The PDK used here is IHP SG13G2 with a modified .lib file: the timing, capacitance and power values were changed, while the .lef, .gds and wire RC files are unchanged. All results below are for the modified .lib, and differ from what the original PDK gives.

`src/rtl/binario_para_bcd.sv`:
```
// Sequential binary-to-BCD converter using shift-and-add-3, one input bit per clock.
// Start/busy/done handshake; bcd/estouro hold their value between conversions.
module binario_para_bcd #(
   parameter int unsigned LARGURA_BIN = 8,
   parameter int unsigned DIGITOS     = 3
) (
   input  logic                     clk,
   input  logic                     rst_n,
   input  logic                     inicio,
   input  logic [LARGURA_BIN-1:0]   binario,
   output logic                     ocupado,
   output logic                     pronto,
   output logic [4*DIGITOS-1:0]     bcd,
   output logic                     estouro
);

   localparam int unsigned LarguraCont = $clog2(LARGURA_BIN + 1);
   localparam logic [LarguraCont-1:0] ContInicial = LarguraCont'(LARGURA_BIN);
   localparam logic [LarguraCont-1:0] ContUm      = LarguraCont'(1);

   typedef enum logic {
      Ocioso,
      Converte
   } estado_t;

   estado_t                  estado_q;
   logic [LARGURA_BIN-1:0]   desloc_q;
   logic [LARGURA_BIN-1:0]   desloc_d;
   logic [4*DIGITOS-1:0]     rascunho_q;
   logic [4*DIGITOS-1:0]     rascunho_d;
   logic [4*DIGITOS-1:0]     ajustado;
   logic [LarguraCont-1:0]   contador_q;
   logic                     estouro_pend_q;
   logic                     bit_sai;

   // Add-3 correction on every digit in parallel, then one left shift of {scratch, shiftreg}.
   always_comb begin
      ajustado = rascunho_q;
      for (int d = 0; d < int'(DIGITOS); d++) begin
         if (rascunho_q[4*d +: 4] >= 4'd5) begin
            ajustado[4*d +: 4] = rascunho_q[4*d +: 4] + 4'd3;
         end
      end
      {bit_sai, rascunho_d} = {ajustado, desloc_q[LARGURA_BIN-1]};
      desloc_d = desloc_q << 1;
   end

   always_ff @(posedge clk) begin
      if (!rst_n) begin
         estado_q       <= Ocioso;
         desloc_q       <= '0;
         rascunho_q     <= '0;
         contador_q     <= '0;
         estouro_pend_q <= 1'b0;
         ocupado        <= 1'b0;
         pronto         <= 1'b0;
         bcd            <= '0;
         estouro        <= 1'b0;
      end else begin
         pronto <= 1'b0;
         unique case (estado_q)
            Ocioso: begin
               if (inicio) begin
                  desloc_q       <= binario;
                  rascunho_q     <= '0;
                  contador_q     <= ContInicial;
                  estouro_pend_q <= 1'b0;
                  ocupado        <= 1'b1;
                  estado_q       <= Converte;
               end
            end
            Converte: begin
               desloc_q       <= desloc_d;
               rascunho_q     <= rascunho_d;
               // A carry out of the top digit means the value reached 10^DIGITOS.
               estouro_pend_q <= estouro_pend_q | bit_sai;
               contador_q     <= contador_q - ContUm;
               if (contador_q == ContUm) begin
                  bcd      <= rascunho_d;
                  estouro  <= estouro_pend_q | bit_sai;
                  pronto   <= 1'b1;
                  ocupado  <= 1'b0;
                  estado_q <= Ocioso;
               end
            end
            default: estado_q <= Ocioso;
         endcase
      end
   end

endmodule

```
`config.mk`:
```
export PLATFORM = ihp-sg13g2
export DESIGN_NAME = binario_para_bcd
export DESIGN_NICKNAME = d
export VERILOG_FILES = /design/src/rtl/binario_para_bcd.sv
export SDC_FILE = /design/constraint.sdc
export NUM_CORES = 1
export LEC_CHECK = 0
export BUFFER_PORTS_ARGS = -buffer_cell sg13g2_buf_2
export CAP_MARGIN = 20
export CORE_AREA = 20 20 103 106
export CTS_CLUSTER_SIZE = 7
export DETAILED_ROUTE_END_ITERATION = 10
export DIE_AREA = 0 0 123 126
export GPL_ROUTABILITY_DRIVEN = 0
export LIB_FILES = /design/modified/sg13g2_stdcell_typ_1p20V_25C.lib
export MAX_ROUTING_LAYER = Metal4
export PLACE_DENSITY = 0.83
export SETUP_SLACK_MARGIN = 0.15
export SLEW_MARGIN = 10
export SYNTH_ARGS = -nofsm -noshare
export SYNTH_HDL_FRONTEND = slang
export SYNTH_SLANG_ARGS = --single-unit
export TNS_END_PERCENT = 1
```
`constraint.sdc`:
```
create_clock -name clk -period 1 [get_ports clk]
set_input_delay 0.1 -clock clk [delete_from_list [all_inputs] [get_ports clk]]
set_output_delay 0.1 -clock clk [all_outputs]
set_load 0.02 [all_outputs]
```
`ihp-sg13g2_excerpts/config.mk`:
```
# Some lines of ihp-sg13g2/config.mk
# A value set with ?= is a default, which the design's own settings replace.
export DONT_USE_CELLS += \
sg13g2_lgcp_1 \
sg13g2_sighold \
sg13g2_slgcp_1 \
sg13g2_dfrbp_2
export CORE_MARGIN ?= 17.5
export PLACE_DENSITY ?= 0.65
export MIN_ROUTING_LAYER    ?= Metal2
export MAX_ROUTING_LAYER    ?= Metal5
```
`ihp-sg13g2_excerpts/tech.lef`:
```
# Some lines of ihp-sg13g2/lef/sg13g2_tech.lef
LAYER Metal1
  TYPE ROUTING ;
  DIRECTION HORIZONTAL ;
  PITCH 0.42 ;
  WIDTH 0.16 ;
END Metal1
LAYER Metal2
  TYPE ROUTING ;
  DIRECTION VERTICAL ;
  PITCH 0.48 ;
  WIDTH 0.20 ;
END Metal2
LAYER Metal3
  TYPE ROUTING ;
  DIRECTION HORIZONTAL ;
  PITCH 0.42 ;
  WIDTH 0.20 ;
END Metal3
LAYER Metal4
  TYPE ROUTING ;
  DIRECTION VERTICAL ;
  PITCH 0.48 ;
  WIDTH 0.20 ;
END Metal4
LAYER Metal5
  TYPE ROUTING ;
  DIRECTION HORIZONTAL ;
  PITCH 0.42 ;
  WIDTH 0.20 ;
END Metal5
# Some lines of ihp-sg13g2/lef/sg13g2_stdcell.lef
SITE CoreSite
  CLASS CORE ;
  SIZE 0.48 BY 3.78 ;
END CoreSite
```
`ihp-sg13g2_excerpts/setRC.tcl`:
```
# Some lines of ihp-sg13g2/setRC.tcl
# kohm/um and pF/um, for estimates until the routed wires are extracted.
set_layer_rc -layer Metal2 -resistance 2.53519E-03 -capacitance 1.69121E-04
set_layer_rc -layer Metal3 -resistance 1.54329E-03 -capacitance 1.82832E-04
set_layer_rc -layer Metal4 -resistance 6.31424E-04 -capacitance 1.66454E-04
set_layer_rc -layer Metal5 -resistance 6.84051E-04 -capacitance 8.57431E-05
set_wire_rc -signal -resistance 2.07259E-03 -capacitance 1.73072E-04
set_wire_rc -clock -resistance 2.48603E-03 -capacitance 1.44812E-04
```
`ihp-sg13g2_excerpts/modified/cells.lib`:
```
/* Modified .lib (not the original IHP SG13G2 values) */
/* Excerpt of the modified library that the flow read. Cells: for some kinds of gate, the type with
   the most total area after synthesis of run 1. It also covers part of the worst setup path after
   synthesis of run 1. Some of that path's arcs have their delay table, with only the index points
   near the path's slews and loads. Where several tables fit an arc's edges, the slowest sets its
   delay; tables that set no delay on this path are left out. Further tables are examples, with
   their first few index points only. Everything else is left out. */
/* /design/modified/sg13g2_stdcell_typ_1p20V_25C.lib (modified) */
library (sg13g2_stdcell_typ_1p20V_25C) {
  delay_model : table_lookup;
  capacitive_load_unit (1,pf);
  leakage_power_unit : "1pW";
  time_unit : "1ns";
  voltage_unit : "1V";
  nom_voltage : 1.2;
  power_lut_template (POWER_7x7ds1) {
    variable_1 : input_transition_time;
    variable_2 : total_output_net_capacitance;
  }
  lu_table_template (TIMING_DELAY_7x7ds1) {
    variable_1 : input_net_transition;
    variable_2 : total_output_net_capacitance;
  }
  power_lut_template (passive_POWER_7x1ds1) {
    variable_1 : input_transition_time;
  }
  cell (sg13g2_a21oi_1) {
    area : 9.072;
    cell_leakage_power : 82.4234;
    pin (Y) {
      direction : "output";
      function : "!((A1*A2)+B1)";
      max_capacitance : 0.3;
      timing () {
        related_pin : "A1";
        timing_sense : negative_unate;
        timing_type : combinational;
        cell_rise (TIMING_DELAY_7x7ds1) {
          index_1 ("0.0186, 0.0966");
          index_2 ("0.001, 0.0234, 0.039");
          values ( \
            "0.0398737, 0.151898, 0.228426", \
            "0.0617506, 0.179488, 0.256376" \
          );
        }
      }
      internal_power () {
        related_pin : "B1";
        rise_power (POWER_7x7ds1) {
          index_1 ("0.0186, 0.0966");
          index_2 ("0.001, 0.0234");
          values ( \
            "0.00174178, 0.0020893", \
            "0.00169561, 0.00189601" \
          );
        }
      }
    }
    pin (A1) {
      direction : "input";
      capacitance : 0.00343587;
    }
    pin (A2) {
      direction : "input";
      capacitance : 0.00347642;
    }
    pin (B1) {
      direction : "input";
      capacitance : 0.00328125;
    }
  }
  cell (sg13g2_and2_1) {
    area : 9.072;
    cell_leakage_power : 88.0704;
    pin (X) {
      direction : "output";
      function : "(A*B)";
      max_capacitance : 0.3;
      timing () {
        related_pin : "A";
        timing_sense : positive_unate;
        timing_type : combinational;
        cell_rise (TIMING_DELAY_7x7ds1) {
          index_1 ("0.0186, 0.0966, 0.174");
          index_2 ("0.001, 0.0234");
          values ( \
            "0.0729272, 0.14859", \
            "0.108336, 0.18507", \
            "0.131572, 0.209215" \
          );
        }
      }
    }
    pin (A) {
      direction : "input";
      capacitance : 0.00216118;
    }
    pin (B) {
      direction : "input";
      capacitance : 0.0021557;
    }
  }
  cell (sg13g2_buf_8) {
    area : 23.5872;
    cell_leakage_power : 394.833;
    pin (X) {
      direction : "output";
      function : "A";
      max_capacitance : 2.4;
      timing () {
        related_pin : "A";
        timing_sense : positive_unate;
        timing_type : combinational;
        cell_rise (TIMING_DELAY_7x7ds1) {
          index_1 ("0.0186, 0.0966");
          index_2 ("0.001, 0.1872");
          values ( \
            "0.0597813, 0.137721", \
            "0.100236, 0.179434" \
          );
        }
        cell_fall (TIMING_DELAY_7x7ds1) {
          index_1 ("0.0186, 0.0966");
          index_2 ("0.001, 0.1872");
          values ( \
            "0.0674537, 0.137585", \
            "0.107212, 0.178638" \
          );
        }
      }
    }
    pin (A) {
      direction : "input";
      capacitance : 0.00830881;
    }
  }
  cell (sg13g2_dfrbpq_1) {
    area : 48.9888;
    cell_leakage_power : 301.204;
    pin (Q) {
      direction : "output";
      function : "IQ";
      max_capacitance : 0.3;
      timing () {
        related_pin : "CLK";
        timing_sense : non_unate;
        timing_type : rising_edge;
        cell_rise (TIMING_DELAY_7x7ds1) {
          index_1 ("0.0186, 0.0966");
          index_2 ("0.001, 0.0234");
          values ( \
            "0.179759, 0.254789", \
            "0.222965, 0.298657" \
          );
        }
      }
    }
    pin (CLK) {
      direction : "input";
      capacitance : 0.00279738;
      internal_power () {
        rise_power (passive_POWER_7x1ds1) {
          index_1 ("0.0186, 0.0966");
          values ( \
            "0.012041, 0.0116199" \
          );
        }
      }
    }
    pin (D) {
      direction : "input";
      capacitance : 0.00143382;
    }
    pin (RESET_B) {
      direction : "input";
      capacitance : 0.00513753;
    }
    ff (IQ,IQN) {
      clear : "RESET_B'";
      clocked_on : "CLK";
      next_state : "D";
    }
  }
  cell (sg13g2_inv_1) {
    area : 5.4432;
    cell_leakage_power : 51.0326;
    pin (Y) {
      direction : "output";
      function : "!(A)";
      max_capacitance : 0.3;
    }
    pin (A) {
      direction : "input";
      capacitance : 0.0030395;
    }
  }
  cell (sg13g2_inv_8) {
    area : 18.144;
    pin (Y) {
      direction : "output";
      function : "!(A)";
      max_capacitance : 2.4;
      timing () {
        related_pin : "A";
        timing_sense : negative_unate;
        timing_type : combinational;
        cell_rise (TIMING_DELAY_7x7ds1) {
          index_1 ("0.0186, 0.0966");
          index_2 ("0.001, 0.1872, 0.312");
          values ( \
            "0.0135553, 0.0702412, 0.106306", \
            "0.0249412, 0.105422, 0.142947" \
          );
        }
      }
    }
    pin (A) {
      direction : "input";
      capacitance : 0.0237977;
    }
  }
  cell (sg13g2_mux2_1) {
    area : 18.144;
    cell_leakage_power : 162.584;
    pin (X) {
      direction : "output";
      function : "(!S*A0)+(S*A1)";
      max_capacitance : 0.3;
      timing () {
        related_pin : "A0";
        timing_sense : positive_unate;
        timing_type : combinational;
        cell_rise (TIMING_DELAY_7x7ds1) {
          index_1 ("0.0186, 0.0966");
          index_2 ("0.001, 0.0234");
          values ( \
            "0.0575442, 0.108982", \
            "0.0834113, 0.135091" \
          );
        }
      }
    }
    pin (A0) {
      direction : "input";
      capacitance : 0.0025303;
    }
    pin (A1) {
      direction : "input";
      capacitance : 0.002625;
    }
    pin (S) {
      direction : "input";
      capacitance : 0.00459578;
    }
  }
  cell (sg13g2_nand2_1) {
    area : 7.2576;
    cell_leakage_power : 66.6214;
    pin (Y) {
      direction : "output";
      function : "!(A*B)";
      max_capacitance : 0.3;
    }
    pin (A) {
      direction : "input";
      capacitance : 0.00337654;
    }
    pin (B) {
      direction : "input";
      capacitance : 0.0034844;
    }
  }
  cell (sg13g2_nand3b_1) {
    area : 12.7008;
    pin (Y) {
      direction : "output";
      function : "!(!A_N*B*C)";
      max_capacitance : 0.3;
      timing () {
        related_pin : "B";
        timing_sense : negative_unate;
        timing_type : combinational;
        cell_fall (TIMING_DELAY_7x7ds1) {
          index_1 ("0.0186, 0.0966, 0.174");
          index_2 ("0.001, 0.0234");
          values ( \
            "0.0449852, 0.153936", \
            "0.0648223, 0.180751", \
            "0.0784127, 0.205632" \
          );
        }
      }
    }
    pin (A_N) {
      direction : "input";
      capacitance : 0.0026004;
    }
    pin (B) {
      direction : "input";
      capacitance : 0.00347852;
    }
    pin (C) {
      direction : "input";
      capacitance : 0.00349811;
    }
  }
  cell (sg13g2_nor2_1) {
    area : 7.2576;
    cell_leakage_power : 54.7295;
    pin (Y) {
      direction : "output";
      function : "!(A+B)";
      max_capacitance : 0.3;
      timing () {
        related_pin : "A";
        timing_sense : negative_unate;
        timing_type : combinational;
        cell_rise (TIMING_DELAY_7x7ds1) {
          index_1 ("0.0186, 0.0966");
          index_2 ("0.001, 0.0234, 0.039");
          values ( \
            "0.0536933, 0.221334, 0.336251", \
            "0.0839816, 0.261171, 0.376475" \
          );
        }
      }
    }
    pin (A) {
      direction : "input";
      capacitance : 0.00258458;
    }
    pin (B) {
      direction : "input";
      capacitance : 0.0024812;
    }
  }
  cell (sg13g2_o21ai_1) {
    area : 9.072;
    cell_leakage_power : 62.0536;
    pin (Y) {
      direction : "output";
      function : "!((A1+A2)*B1)";
      max_capacitance : 0.3;
      timing () {
        related_pin : "B1";
        timing_sense : negative_unate;
        timing_type : combinational;
        when : "(!A1 * A2)";
        cell_rise (TIMING_DELAY_7x7ds1) {
          index_1 ("0.0186, 0.0966");
          index_2 ("0.001, 0.0234");
          values ( \
            "0.0311914, 0.123597", \
            "0.0594905, 0.175235" \
          );
        }
      }
      internal_power () {
        related_pin : "B1";
        rise_power (POWER_7x7ds1) {
          index_1 ("0.0186, 0.0966, 0.174");
          index_2 ("0.001, 0.0234");
          values ( \
            "0.00117378, 0.00152972", \
            "0.00106748, 0.00136613", \
            "0.00117025, 0.00126587" \
          );
        }
      }
    }
    pin (A1) {
      direction : "input";
      capacitance : 0.00289953;
    }
    pin (A2) {
      direction : "input";
      capacitance : 0.00287292;
    }
    pin (B1) {
      direction : "input";
      capacitance : 0.00276028;
    }
  }
  cell (sg13g2_or2_1) {
    area : 9.072;
    cell_leakage_power : 65.4901;
    pin (X) {
      direction : "output";
      function : "(A+B)";
      max_capacitance : 0.3;
    }
    pin (A) {
      direction : "input";
      capacitance : 0.00214781;
    }
    pin (B) {
      direction : "input";
      capacitance : 0.00199849;
    }
  }
  cell (sg13g2_or3_1) {
    area : 12.7008;
    pin (X) {
      direction : "output";
      function : "(A+B+C)";
      max_capacitance : 0.3;
      timing () {
        related_pin : "C";
        timing_sense : positive_unate;
        timing_type : combinational;
        cell_fall (TIMING_DELAY_7x7ds1) {
          index_1 ("0.0186, 0.0966, 0.174");
          index_2 ("0.001, 0.0234, 0.039");
          values ( \
            "0.107008, 0.177992, 0.21448", \
            "0.13424, 0.205842, 0.242042", \
            "0.156147, 0.228991, 0.265639" \
          );
        }
      }
    }
    pin (A) {
      direction : "input";
      capacitance : 0.00225698;
    }
    pin (B) {
      direction : "input";
      capacitance : 0.00219904;
    }
    pin (C) {
      direction : "input";
      capacitance : 0.00209068;
    }
  }
  cell (sg13g2_tiehi) {
    area : 7.2576;
    cell_leakage_power : 27.2911;
    pin (L_HI) {
      direction : "output";
      function : "1";
    }
  }
  cell (sg13g2_xnor2_1) {
    area : 14.5152;
    cell_leakage_power : 97.3835;
    pin (Y) {
      direction : "output";
      function : "!(A^B)";
      max_capacitance : 0.3;
      timing () {
        related_pin : "A";
        timing_sense : non_unate;
        timing_type : combinational;
        cell_rise (TIMING_DELAY_7x7ds1) {
          index_1 ("0.0186, 0.0966, 0.174");
          index_2 ("0.001, 0.0234");
          values ( \
            "0.0658193, 0.225562", \
            "0.0991447, 0.264485", \
            "0.119847, 0.298104" \
          );
        }
      }
    }
    pin (A) {
      direction : "input";
      capacitance : 0.00466609;
    }
    pin (B) {
      direction : "input";
      capacitance : 0.0042233;
    }
  }
}
```
The following results are with the modified .lib, not the original.
# Word-level counts from Yosys, hierarchy flattened
# Index checks and enable logic that the tools add are counted.
[totals] reg_bits=41 latch_bits=0 mem_bits_rw=0 mem_bits_ro=0 out_inout_bits=15 word_cells=42 memories=0
[classes] add_sub_neg=4 n_mul=0 div=0 magnitude_cmp=3 eq_ne=3 shift=0 mux=18 bitwise=2 reduce_logical=3
[op_table] operator="12-bit one-hot mux with 2 select lines" n=1
[op_table] operator="4-bit 2-to-1 mux" n=4
[op_table] operator="8-bit one-hot mux with 2 select lines" n=1
[op_table] operator="4-bit by 2-bit adder with 4-bit output, second input constant" n=3
[op_table] operator="4-bit by 3-bit >= comparator with 1-bit output, second input constant" n=3
[op_table] operator="12-bit 2-to-1 mux" n=1
[op_table] operator="8-bit 2-to-1 mux" n=1
[op_table] operator="4-bit one-hot mux with 2 select lines" n=1
[op_table] operator="1-bit 2-to-1 mux" n=6
[op_table] operator="1-bit one-hot mux with 2 select lines" n=3
[op_table] operator="2-bit AND reduction" n=3
[op_table] operator="4-bit by 1-bit equality test with 1-bit output, second input constant" n=1
[op_table] operator="4-bit by 1-bit subtractor with 4-bit output, second input constant" n=1
[op_table] operator="2-bit by 1-bit inequality test with 1-bit output, second input constant" n=1
[op_table] operator="2-bit inequality test, second input constant" n=1
[op_table] operator="1-bit inverter" n=1
[op_table] operator="1-bit OR" n=1

# Longest topological paths before layout
# Gate-level depths: netlist of run 1.
[logic_depth] word_depth=4 ltp_mapped=7 mapped_depth_nobuf=5

# Least setup slack after synthesis of run 1
# No wires, ideal clock.
[synth_timing] path_type="register to register" start="register estado_q" end="register bcd[11]" setup_time_ps=151 t_arrival_ps=686 setup_slack_ps=163 path_stages_with_launch=8 synth_period_minus_slack_ps=837 path_cell_list="dfrbpq_1 buf_8 nand3b_1 or3_1 buf_8 inv_8 o21ai_1 o21ai_1"
[synth_via] elab_chain_len=1
[synth_rtl] element="from (decl)" line="26" rtl="estado_t estado_q;"
[synth_rtl] element="from (signal assigned)" line="50" rtl="estado_q <= Ocioso;"
[synth_rtl] element="from (signal assigned)" line="69" rtl="estado_q <= Converte;"
[synth_rtl] element="from (signal assigned)" line="83" rtl="estado_q <= Ocioso;"
[synth_rtl] element="2-bit AND reduction (no source line)"
[synth_rtl] element="to (signal assigned)" line="79" rtl="bcd <= rascunho_d;"
[synth_rtl] element="to (decl)" line="13" rtl="output logic [4*DIGITOS-1:0] bcd,"
# No other way between the ends.
# A chain may end at the register's enable or synchronous reset.

# Worst setup path after layout of run 1
[layout_timing] start="register contador_q[3]" end="register bcd[7]"
[layout_via] elab_chain_len=2
[layout_rtl] element="from (decl)" line="32" rtl="logic [LarguraCont-1:0] contador_q;"
[layout_rtl] element="from (signal assigned)" line="66" rtl="contador_q <= ContInicial;"
[layout_rtl] element="from (signal assigned)" line="77" rtl="contador_q <= contador_q - ContUm;"
[layout_rtl] element="4-bit by 1-bit equality test with 1-bit output" line="78" rtl="if (contador_q == ContUm) begin"
[layout_rtl] element="2-bit AND reduction (no source line)"
# No other way between the ends.

# Use of the excerpt's cells after synthesis of run 1
[synth_cell_usage] cell_type="dfrbpq_1" n=41 area_um2=2008.5
[synth_cell_usage] cell_type="o21ai_1" n=28 area_um2=254.0
[synth_cell_usage] cell_type="a21oi_1" n=21 area_um2=190.5
[synth_cell_usage] cell_type="mux2_1" n=10 area_um2=181.4
[synth_cell_usage] cell_type="nand2_1" n=22 area_um2=159.7
[synth_cell_usage] cell_type="nor2_1" n=18 area_um2=130.6
[synth_cell_usage] cell_type="buf_8" n=4 area_um2=94.3
[synth_cell_usage] cell_type="inv_1" n=13 area_um2=70.8
[synth_cell_usage] cell_type="nand3b_1" n=3 area_um2=38.1
[synth_cell_usage] cell_type="xnor2_1" n=2 area_um2=29.0
[synth_cell_usage] cell_type="and2_1" n=3 area_um2=27.2
[synth_cell_usage] cell_type="inv_8" n=1 area_um2=18.1
[synth_cell_usage] cell_type="or2_1" n=2 area_um2=18.1
[synth_cell_usage] cell_type="or3_1" n=1 area_um2=12.7
[synth_cell_usage] cell_type="tiehi" n=1 area_um2=7.3
[synth_cell_usage] cell_type="other types (13)" n=54 area_um2=580.5
[synth_cell_usage] cell_type="total" n=224 area_um2=3821.0

# Worst setup path after synthesis of run 1, arc by arc
# No wires, ideal clock.
[synth_path_start] path_type="register to register" launch_clk_at_ns=0.0000
[synth_path_arcs] cell_type="dfrbpq_1" pins="CLK->Q" edge_in_out="rise->rise" in_slew_ns=0.0000 load_pF=0.0084 cell_delay_ns=0.1944 out_arrival_ns=0.1944
[synth_path_arcs] cell_type="buf_8" pins="A->X" edge_in_out="rise->rise" in_slew_ns=0.0526 load_pF=0.0253 cell_delay_ns=0.0876 out_arrival_ns=0.2820
[synth_path_arcs] cell_type="nand3b_1" pins="B->Y" edge_in_out="rise->fall" in_slew_ns=0.0295 load_pF=0.0020 cell_delay_ns=0.0527 out_arrival_ns=0.3347
[synth_path_arcs] cell_type="or3_1" pins="C->X" edge_in_out="fall->fall" in_slew_ns=0.0367 load_pF=0.0082 cell_delay_ns=0.1361 out_arrival_ns=0.4708
[synth_path_arcs] cell_type="buf_8" pins="A->X" edge_in_out="fall->fall" in_slew_ns=0.0473 load_pF=0.0524 cell_delay_ns=0.1016 out_arrival_ns=0.5724
[synth_path_arcs] cell_type="inv_8" pins="A->Y" edge_in_out="fall->rise" in_slew_ns=0.0383 load_pF=0.0200 cell_delay_ns=0.0228 out_arrival_ns=0.5952
[synth_path_arcs] cell_type="o21ai_1" pins="B1->Y" edge_in_out="rise->fall" in_slew_ns=0.0178 load_pF=0.0027 cell_delay_ns=0.0445 out_arrival_ns=0.6397
[synth_path_arcs] cell_type="o21ai_1" pins="B1->Y" edge_in_out="fall->rise" in_slew_ns=0.0547 load_pF=0.0014 cell_delay_ns=0.0462 out_arrival_ns=0.6860
[synth_path_end] t_arrival_ns=0.6860 required_ns=0.8486 setup_slack_ns=0.1626

The following results are with the modified .lib, not the original.
==> results of run 1 <==
-- power breakdown --
group	switching (W)	total, W	internal [W]
Sequential	0.0000198	0.00249	0.00247
Clock	0.000376	0.000642	0.000266
Combinational	0.000118	0.000181	0.0000625
-- flip-flops by register name (all words and copies together), names as in the netlist --
name,flops
bcd,12
ocupado,1
pronto,1
desloc_q,8
estado_q,1
estouro,1
estouro_pend_q,1
contador_q,4
rascunho_q,12
-- worst paths after layout --
| path | start | end | cells after the start | slack, ns |
|---|---|---|---|---|
| worst max-delay path | contador_q[3]$_SDFFE_PN0P_ | bcd[7]$_SDFFE_PN0P_ | 6 | 0.08 |
| worst min-delay path | binario[0] | desloc_q[0]$_SDFFE_PN0P_ | 3 | 0.05 |
| worst max register to register | contador_q[3]$_SDFFE_PN0P_ | bcd[7]$_SDFFE_PN0P_ | 6 | 0.08 |
| worst min register to register | ocupado$_SDFFE_PN0P_ | ocupado$_SDFFE_PN0P_ | 2 | 0.31 |
-- stage by stage --
| step | util (%) | instances | hold WS, ns | power (W) | instance area (sq um) |
|---|---|---|---|---|---|
| 2_1_floorplan | - | 264 | 0.222 | 0.00265 | 4110 |
| 6_report | 66.3 | 320 | 0.0485 | 0.00331 | 4550 |
| 3_5_place_dp | 63.3 | 302 | 0.295 | 0.00269 | 4350 |
| 4_1_cts | 66.2 | 320 | 0.0365 | 0.00333 | 4550 |
| 5_1_grt | 66.3 | 320 | 0.0241 | 0.00343 | 4550 |
| 3_3_place_gp | 63.3 | 302 | 0.294 | 0.00269 | 4350 |
-- kinds of logic after synthesis --
kind of cell / count (synthesis) / synth area share (%)
and+or+nand+nor: 80 / 18.2
AOI/OAI and AO/OA: 63 / 16.1
DFF: 41 / 52.6
buffers and inverters: 26 / 6.98
muxes: 10 / 4.75
xor gates and xnor gates: 3 / 1.14
other: 1 / 0.190
-- tightest hold or removal path: cells and delay by family --
family,cells,cell delay (ns)
buf+inv,1,0.06
compound gates,1,0.05
simple gates,1,0.04
-- final cells by class --
| cell class | instances | area, sq um | area share [%] |
|---|---|---|---|
| multi-input cells | 156 | 1550 | 34.1 |
| tie cells | 41 | 298 | 6.53 |
| repair buffers | 52 | 432 | 9.48 |
| clock inverters | 7 | 38.1 | 0.837 |
| inverters | 14 | 88.9 | 1.95 |
| flip-flops and latches | 41 | 2010 | 44.2 |
| clock buffers | 9 | 131 | 2.87 |
-- cells in the mapped netlist, drive strengths merged --
master	count	area, sq um
nor2	24	196
nand2b	7	74.4
tiehi	1	7.26
a21oi	21	191
dfrbpq	41	2010
a22oi	3	32.5
xnor2	2	29.0
nand2	22	160
xor2	1	14.5
or2	2	18.1
o21ai	28	254
nand3b	3	38.1
inv	14	88.9
nor3	9	88.9
or3	1	12.7
nor2b	1	9.07
a21o	11	140
nand3	8	72.6
buf	12	178
mux2	10	181
and2	3	27.2
-- routing by layer --
metal	global-route usage, %	wire [um]	vias up
Metal1	-	-	937
Metal2	16.3	3320	735
Metal3	8.58	2600	23
Metal4	0	160	0
Metal5	-	0	-
-- timing repair --
| item | in CTS | in global routing |
|---|---|---|
| hold buffers | 0 | 0 |
| setup endpoints to repair | 37 | 39 |
| pin swaps | 4 | 3 |
| gates resized for setup | 6 | 2 |
| setup buffers | 2 | 0 |
| hold endpoints to repair | 0 | 0 |
==> summary.txt, run 1 <==
Diodes inserted: 0
Worst path arrival time: 1.01 ns
Most used cells in the layout excluding fill and tap cells: tiehi, dfrbpq_1, buf_2
Overflow left after global routing: 0
Crit-path leading delay family: simple AND/OR/NAND/NOR gates
Final setup violation count: 0
Post-route setup TNS: 0 ns
Setup slack of the critical path after layout: 0.0770 ns
Req. time, crit path: 1.09 ns
Area Growth Syn to Fin: 19.2%
Total of fill cells in the finished design: 346
Post-synth cell types: 28
Slew of the pin with the lowest slew margin: 0.245 ns
PwrDens: 726 nW/um^2
Global-route wire length before repair: 10400 um
Setup crit end kind: flop
Setup Crit Path Kind: reg -> reg
Clock transition time at the flip-flop clock pins of the worst setup and hold paths: 0.04 ns
Max-fanout violation count: 0
Drt first-iter violations: 89
Clock Sinks: 41
Chip Width: 123 um
Via density per instance: 5.30
Leakage power of the design: 85.4 nW
Buffer depth of the longest clock path: 2
Setup Skew: 0.00599 ns
Kind of start point of the critical path: flop
Routed length per instance: 19.0 um
Highest cell delay on the worst timing path: 0.23 ns
Number of antenna violations at the first check in global routing: 0
Area of the core region: 6870 sq um
Synth warn: 1
Most Frequent Cell on Critical Path: o21ai_1
Number of nets in the final layout: 326
Minimum period implied by the final worst setup slack: 0.923 ns
Number of buffers and inverters on the critical path: 2
Die footprint: 15500 sq um
TritonCTS clock tree: built
Average size of a mapped cell: 17.1 sq um
Highest net fanout along the worst path: 7
Number of buffers added on ports: 25
Well Taps: 0
Length of the first detailed-routing pass in iterations: 4
Clock latency at the later pin of the worst-skew pair: 0.24 ns
Highest attainable clock frequency: 1.08 GHz
Post-route clock period utilization: 92.3%
Global-route total usage across every layer: 8.33%
Number of routed nets with antenna violations: 0
Number of H-tree branching levels: 3
Vias in the first global route: 1767
Final Hold Fails: 0
Number of clock buffers inserted by TritonCTS: 9
Largest net degree at the start of global routing: 9
Type of the most critical hold path: in -> reg
Floorplan row count: 22
Number of standard cells after synthesis: 224
Die H: 126 um
Sequential fraction of the synthesis area: 52.6%
Total via count after detailed routing: 1695
RSZ-0062 raised after global routing: true
CTS Root Cell: buf_4
I/O pin count: 26
Worst-case headroom to the max-slew limit: 90.2%
DRC viols: 0
Outcome: finished, final reports clean
Number of max-cap violations: 0
Slowest cell on the critical path: dfrbpq_1
Worst vdd rail ir drop: 6.88 mV
Aggregate routed wire length: 6080 um
Share of final-layout standard cells stronger than drive strength 1: 17.2%
Placed wire-length estimate after detailed placement: 4620 um
Number of synthesized register bits: 41
Cell chain of the critical path: nand2b_1 -> or3_1 -> buf_2 -> inv_8 -> o21ai_1 -> o21ai_1
Cell Area, Synth: 3820 sq um
Leading cell type in the layout, fill and taps excluded: tiehi
Worst setup slack after placement: 0.0234 ns
Fin. max-slew vios: 0
Starting density of the core: 55.7%
Power figures use the tool's default switching activity.
==> inputs of run 2 (changes only) <==
--- a/config.mk
+++ b/config.mk
@@ -7,14 +7,16 @@
 export LEC_CHECK = 0
 export BUFFER_PORTS_ARGS = -buffer_cell sg13g2_buf_2
 export CAP_MARGIN = 20
-export CORE_AREA = 20 20 103 106
+export CORE_AREA = 20 20 101 104
+export CTS_CLUSTER_DIAMETER = 100
 export CTS_CLUSTER_SIZE = 7
 export DETAILED_ROUTE_END_ITERATION = 10
-export DIE_AREA = 0 0 123 126
+export DIE_AREA = 0 0 121 124
 export GPL_ROUTABILITY_DRIVEN = 0
 export LIB_FILES = /design/modified/sg13g2_stdcell_typ_1p20V_25C.lib
 export MAX_ROUTING_LAYER = Metal4
-export PLACE_DENSITY = 0.83
+export PLACE_DENSITY = 0.87
+export RECOVER_POWER = 100
 export SETUP_SLACK_MARGIN = 0.15
 export SLEW_MARGIN = 10
 export SYNTH_ARGS = -nofsm -noshare
==> constraint.sdc (replaced) <==
create_clock -name clk -period 1.2 [get_ports clk]
set_input_delay 0.12 -clock clk [delete_from_list [all_inputs] [get_ports clk]]
set_output_delay 0.12 -clock clk [all_outputs]
set_load 0.02 [all_outputs]
The following results are with the modified .lib, not the original.
==> run 2 against run 1 <==
Net effect:
- die area decreased by 3.2%
- critical path type unchanged
- clock-buffer cell count unchanged
- sequential power is 17% lower
- clock skew fell by 0.00067 ns
- core utilization grew 2.5 points
- critical path depth shrank 1
- highest routed layer unchanged
- final cell count fell by 3.1%
- via count shrank 2.7%
- sequential cell count did not move
- non-clock buffer count fell by 10
==> summary.txt, run 2 (synthesis gave the netlist of run 1 again) <==
Number of antenna violations at the first check in global routing: 0 (unchanged)
Outcome: finished, final reports clean
Type of the most critical hold path: in -> reg
Kind of start point of the critical path: flop
Drt first-iter violations: 102 (+15%)
Setup Crit Path Kind: reg -> reg
Slew of the pin with the lowest slew margin: 0.241 ns (-0.00419 ns)
Most Frequent Cell on Critical Path: o21ai_1
Post-route setup TNS: 0 ns (unchanged)
Number of H-tree branching levels: 3 (unchanged)
TritonCTS clock tree: built
Highest attainable clock frequency: 0.997 GHz (-8.0%)
Die footprint: 15000 sq um (-3.2%)
Number of buffers added on ports: 25 (unchanged)
Share of final-layout standard cells stronger than drive strength 1: 8.06% (-9.1 points)
Req. time, crit path: 1.28 ns (+0.19 ns)
Storage element area: 2010 sq um (-0.18%)
Worst vdd rail ir drop: 3.70 mV (-46%)
Slowest cell on the critical path: or3_1
Max-fanout violation count: 0 (unchanged)
Number of nets in the final layout: 316 (-3.1%)
I/O pin count: 26 (unchanged)
Total via count after detailed routing: 1650 (-2.7%)
Area Growth Syn to Fin: 15.3%
Clock Sinks: 41 (unchanged)
Largest registers: bcd: 12 flops, rascunho_q: 12 flops, desloc_q: 8 flops
Highest cell delay on the worst timing path: 0.29 ns (+0.06 ns)
Setup crit end kind: flop
Leakage power of the design: 72.9 nW (-15%)
Post-route clock period utilization: 83.6% (-8.7 points)
Worst setup slack after placement: 0.167 ns (+0.144 ns)
Fin. max-slew vios: 0 (unchanged)
Chip Width: 121 um (-1.6%)
Highest net fanout along the worst path: 8 (+1)
Floorplan row count: 21 (-4.5%)
Vias in the first global route: 1706 (-3.5%)
Metal2 WL: 3580 um (+7.8%)
Via density per instance: 5.32 (+0.49%)
Crit-path leading delay family: simple AND/OR/NAND/NOR gates
Number of clock buffers inserted by TritonCTS: 9 (unchanged)
Final hold slack: 0.0643 ns (+0.0158 ns)
Multi-input gate area in the final layout: 1520 sq um (-2.2%)
Well Taps: 0 (unchanged)
Leading cell type in the layout, fill and taps excluded: tiehi
RSZ-0062 raised after global routing: true
Clock latency at the later pin of the worst-skew pair: 0.24 ns (about the same)
Total of fill cells in the finished design: 336 (-2.9%)
Starting density of the core: 59.7% (+4.0 points)
Cell chain of the critical path: nand3b_1 -> or3_1 -> inv_8 -> o21ai_1 -> o21ai_1
Number of buffers and inverters on the critical path: 1 (-1)
Diodes inserted: 0 (unchanged)
Setup Skew: 0.00532 ns (-0.000667 ns)
DRC viols: 0 (unchanged)
Most used cells in the layout excluding fill and tap cells: tiehi, dfrbpq_1, buf_1
Aggregate routed wire length: 6420 um (+5.5%)
Final Hold Fails: 0 (unchanged)
Global-route wire length before repair: 10200 um (-1.4%)
Metal3 wire length: 2610 um (+0.42%)
Metal4 Wirelength: 226 um (+41%)
Largest net degree at the start of global routing: 9 (unchanged)
Number of routed nets with antenna violations: 0 (unchanged)
Worst path arrival time: 1.08 ns (+0.07 ns)
Clock transition time at the flip-flop clock pins of the worst setup and hold paths: 0.05 ns (about the same)
Area of the core region: 6400 sq um (-6.8%)
Placed wire-length estimate after detailed placement: 4800 um (+3.9%)
Worst-case headroom to the max-slew limit: 90.4% (+0.17 points)
Final setup violation count: 0 (unchanged)
Overflow left after global routing: 0 (unchanged)
Global-route total usage across every layer: 8.48% (+0.16 points)
Setup slack of the critical path after layout: 0.197 ns (+0.120 ns)
Die H: 124 um (-1.6%)
Routed length per instance: 20.7 um (+8.9%)
Total of hold buffers inserted after clock tree synthesis: 0 (unchanged)
CTS Root Cell: buf_4
PwrDens: 626 nW/um^2 (-14%)
Length of the first detailed-routing pass in iterations: 4 (unchanged)
Number of max-cap violations: 0 (unchanged)
Buffer depth of the longest clock path: 2 (unchanged)
Minimum period implied by the final worst setup slack: 1.00 ns (+0.0803 ns)
==> run 2: changes by cell type in the layout (fill, tap and decap cells not counted), sizes merged <==
cell	change
buf	-10
==> run 2: final timing paths <==
check | depth (start not counted) | slack, ns | to | start
min | 3 | 0.06 | desloc_q[0]$_SDFFE_PN0P_ | binario[0]
max reg2reg | 5 | 0.20 | bcd[7]$_SDFFE_PN0P_ | estado_q$_SDFF_PN0_
min reg2reg | 2 | 0.31 | ocupado$_SDFFE_PN0P_ | ocupado$_SDFFE_PN0P_
max | 5 | 0.20 | bcd[7]$_SDFFE_PN0P_ | estado_q$_SDFF_PN0_
==> run 2: power breakdown <==
group          switching (W)  total (W)  internal (W)
clock network       0.000319   0.000541      0.000222
logic              0.0000988   0.000146     0.0000475
registers          0.0000171    0.00207       0.00205
==> run 2: timing repair <==
action / CTS / global route
setup buffers: 0 / 0
setup endpoints to repair: 1 / 21
pin swaps: 0 / 1
gates resized for setup: 1 / 2
==> run 2: through the flow <==
step	power (W)	instance area (sq um)	instances	util [%]
finish	0.00276	4410	310	68.8
global route	0.00284	4410	310	68.8
CTS	0.00278	4460	310	69.6
detailed placement	0.00224	4290	294	67.0
global placement	0.00224	4290	294	67.0
floorplan	0.00220	4110	264	-
==> run 2: layout make-up <==
class	count	share of cell area [%]
repair buffers	42	7.33
inverters	14	2.02
flip-flops and latches	41	45.6
clock inverters	7	0.865
multi-input cells	156	34.5
tie cells	41	6.75
clock buffers	9	2.96
==> run 2: metal layers <==
metal	up-vias	GRT usage, %	share of wire (%)
Metal4	0	0.216	3.5
Metal5	-	-	0
Metal1	914	-	-
Metal2	696	16.2	56
Metal3	40	8.93	41
==> run 2: worst min-delay path, delay by kind of cell <==
family,cells,cell delay [ns]
buf+inv,1,0.06
compound gates,1,0.05
simple gates,1,0.04
==> inputs of run 3 (changes only) <==
--- a/config.mk
+++ b/config.mk
@@ -7,15 +7,15 @@
 export LEC_CHECK = 0
 export BUFFER_PORTS_ARGS = -buffer_cell sg13g2_buf_2
 export CAP_MARGIN = 20
-export CORE_AREA = 20 20 101 104
+export CORE_AREA = 20 20 107 110
 export CTS_CLUSTER_DIAMETER = 100
 export CTS_CLUSTER_SIZE = 7
 export DETAILED_ROUTE_END_ITERATION = 10
-export DIE_AREA = 0 0 121 124
+export DIE_AREA = 0 0 127 130
 export GPL_ROUTABILITY_DRIVEN = 0
 export LIB_FILES = /design/modified/sg13g2_stdcell_typ_1p20V_25C.lib
 export MAX_ROUTING_LAYER = Metal4
-export PLACE_DENSITY = 0.87
+export PLACE_DENSITY = 0.8
 export RECOVER_POWER = 100
 export SETUP_SLACK_MARGIN = 0.15
 export SLEW_MARGIN = 10
==> constraint.sdc (replaced) <==
create_clock -name clk -period 0.8 [get_ports clk]
set_input_delay 0.08 -clock clk [delete_from_list [all_inputs] [get_ports clk]]
set_output_delay 0.08 -clock clk [all_outputs]
set_load 0.02 [all_outputs]
The following results are with the modified .lib, not the original.
==> run 3 against run 2 <==
Net effect:
- the run now ends with negative setup slack unresolved
- sequential share of layout area is 5.9 points lower
- clock skew about the same
- via count is 13% higher
- first-iteration DRC count shrank 16%
- sequential power rose by 50%
- clock-buffer cell count stayed put
- non-clock buffer count is 50 higher
- global-route usage hardly changed
- die area grew 10%
- fmax rose by 8.0%
- critical path type unchanged
- largest power group unchanged
==> summary.txt, run 3 (synthesis gave the netlist of run 1 again) <==
Storage element area: 2020 sq um (+0.45%)
Clock power frac: 19.3% (-0.3 points)
Slowest cell on the critical path: dfrbpq_2
Chip Width: 127 um (+5.0%)
Global-route total usage across every layer: 8.44% (-0.039 points)
Number of placed instances with taps included: 339 (+15%)
Part of the power in combinational logic: 6.5% (+1.2 points)
Total of fill cells in the finished design: 398 (+18%)
Largest net degree at the start of global routing: 9 (unchanged)
Diodes inserted: 0 (unchanged)
Most Frequent Cell on Critical Path: buf_2
Number of buffers and inverters on the critical path: 2 (+1)
Reg2reg setup slack: -0.13 ns (-0.33 ns)
Worst path arrival time: 1.03 ns (-0.05 ns)
Final Hold Fails: 0 (unchanged)
Routed length per instance: 19.6 um (-5.5%)
Die H: 130 um (+4.8%)
Fin. max-slew vios: 0 (unchanged)
Number of H-tree branching levels: 3 (unchanged)
Setup Skew: 0.00519 ns (-0.000131 ns)
PwrDens: 824 nW/um^2 (+32%)
Worst setup slack after placement: -0.144 ns (-0.312 ns)
Vias in the first global route: 1876 (+10%)
Share of final-layout standard cells stronger than drive strength 1: 19.4% (+11 points)
Floorplan row count: 23 (+9.5%)
Slew of the pin with the lowest slew margin: 0.187 ns (-0.0534 ns)
Worst vdd rail ir drop: 11.2 mV (+200%)
Final hold slack: 0.0439 ns (-0.0204 ns)
Most used cells in the layout excluding fill and tap cells: buf_1, tiehi, dfrbpq_1
Overflow left after global routing: 0 (unchanged)
Number of max-cap violations: 0 (unchanged)
Via density per instance: 5.16 (-3.1%)
Largest registers: bcd: 12 flops, rascunho_q: 12 flops, desloc_q: 8 flops
Leading cell type in the layout, fill and taps excluded: buf_1
Req. time, crit path: 0.90 ns (-0.38 ns)
Clock transition time at the flip-flop clock pins of the worst setup and hold paths: 0.05 ns (about the same)
Highest cell delay on the worst timing path: 0.24 ns (-0.05 ns)
Switching power of the nets: 0.000664 W (+52%)
Clock Sinks: 41 (unchanged)
Max-fanout violation count: 0 (unchanged)
Crit-path leading delay family: flip-flops
Area Growth Syn to Fin: 32.9%
Setup slack of the critical path after layout: -0.129 ns (-0.325 ns)
Total via count after detailed routing: 1857 (+13%)
Multi-input gate area in the final layout: 1570 sq um (+3.5%)
Number of antenna violations at the first check in global routing: 0 (unchanged)
I/O pin count: 26 (unchanged)
Post-route non-filler standard cell count: 360 (+16%)
DRC viols: 0 (unchanged)
Length of the first detailed-routing pass in iterations: 4 (unchanged)
Number of nets in the final layout: 366 (+16%)
RSZ-0062 raised after global routing: true
Placed wire-length estimate after detailed placement: 5150 um (+7.3%)
Violated checks: negative setup slack
Metal3 wire length: 2760 um (+5.7%)
Drt first-iter violations: 86 (-16%)
Post-route clock period utilization: 116% (+32 points)
Well Taps: 0 (unchanged)
Metal4 Wirelength: 197 um (-13%)
TritonCTS clock tree: built
Kind of start point of the critical path: flop
Switching part of the total power: 15.9% (+0.077 points)
Highest attainable clock frequency: 1.08 GHz (+8.0%)
Number of routed nets with antenna violations: 0 (unchanged)
Final setup violation count: 38 (+38)
Global-route wire length before repair: 11200 um (+10%)
Setup Crit Path Kind: reg -> reg
Minimum period implied by the final worst setup slack: 0.929 ns (-0.0747 ns)
Leakage power of the design: 92.2 nW (+27%)
Part of the total power dissipated in sequential elements: 74.2% (-0.9 points)
Clock latency at the later pin of the worst-skew pair: 0.25 ns (about the same)
Metal2 WL: 4080 um (+14%)
Number of buffers added on ports: 25 (unchanged)
Cell chain of the critical path: buf_2 -> nor2_2 -> buf_2 -> o21ai_1 -> a21oi_1
Type of the most critical hold path: in -> reg
Outcome: finished, violations left
Number of clock buffers inserted by TritonCTS: 9 (unchanged)
Setup crit end kind: flop
Starting density of the core: 50.9% (-8.8 points)
Buffer depth of the longest clock path: 2 (unchanged)
Die footprint: 16500 sq um (+10%)
Area of the core region: 7510 sq um (+17%)
Highest net fanout along the worst path: 5 (-3)
Aggregate routed wire length: 7050 um (+9.8%)
Worst-case headroom to the max-slew limit: 92.5% (+2.1 points)
Internal power summed over all cells: 0.00352 W (+52%)
CTS Root Cell: buf_4
## run 3: cell count changes in the layout (fill, tap and decap cells not counted), moves of 5 or more
cell,delta
dfrbpq_2,+5
nor2_2,+7
nor2_1,-7
buf_8,+13
buf_1,+22
dfrbpq_1,-5
buf_2,+14
## run 3: layout make-up
class	instances	area share, %
repair buffers	92	18.3
flip-flops and latches	41	39.8
clock inverters	7	0.750
clock buffers	9	2.57
inverters	14	1.79
multi-input cells	156	30.9
tie cells	41	5.86
## run 3: final timing paths
kind                            cells past startpoint                      from                           to
worst max-delay path                                5       estado_q$_SDFF_PN0_  rascunho_q[11]$_SDFFE_PN0P_
worst min-delay path                                3                binario[0]     desloc_q[0]$_SDFFE_PN0P_
worst max register to register                      5       estado_q$_SDFF_PN0_  rascunho_q[11]$_SDFFE_PN0P_
worst min register to register                      2  desloc_q[0]$_SDFFE_PN0P_     desloc_q[1]$_SDFFE_PN0P_
## run 3: routing by layer
layer,GRT usage (%),share of wire (%),vias to the layer above
Metal3,8.46,39,40
Metal2,16.9,58,800
Metal5,-,0,-
Metal4,0,2.8,0
Metal1,-,-,1017
## run 3: what timing repair did
action                     CTS  global route
gates cloned                 0             0
setup buffers                4             1
setup endpoints to repair   56            56
hold endpoints to repair     0             0
hold buffers                 0             0
pin swaps                   10             1
resized for setup           33             7
## run 3: worst min-delay path: stages
cell	delay, ns
buf_2	0.06
a21oi_1	0.07
nor3_1	0.05
## run 3: power groups by stage
stage	registers, W	clock network, W	logic (W)
2_1_floorplan	0.00314	0	0.000166
3_3_place_gp	0.00314	0	0.000244
3_5_place_dp	0.00314	0	0.000249
4_1_cts	0.00311	0.000843	0.000265
5_1_grt	0.00310	0.000913	0.000303
6_report	0.00310	0.000808	0.000273
## run 3: per-stage QoR
step | utilization (%) | setup TNS, ns | instance area [sq um] | total power [W]
global placement | 62.3 | -2.23 | 4680 | 0.00338
detailed placement | 62.3 | -3.44 | 4680 | 0.00339
finish | 67.6 | -2.53 | 5080 | 0.00419
floorplan | - | -0.349 | 4110 | 0.00331
global route | 67.6 | -4.89 | 5080 | 0.00432
CTS | 67.9 | -2.21 | 5100 | 0.00421
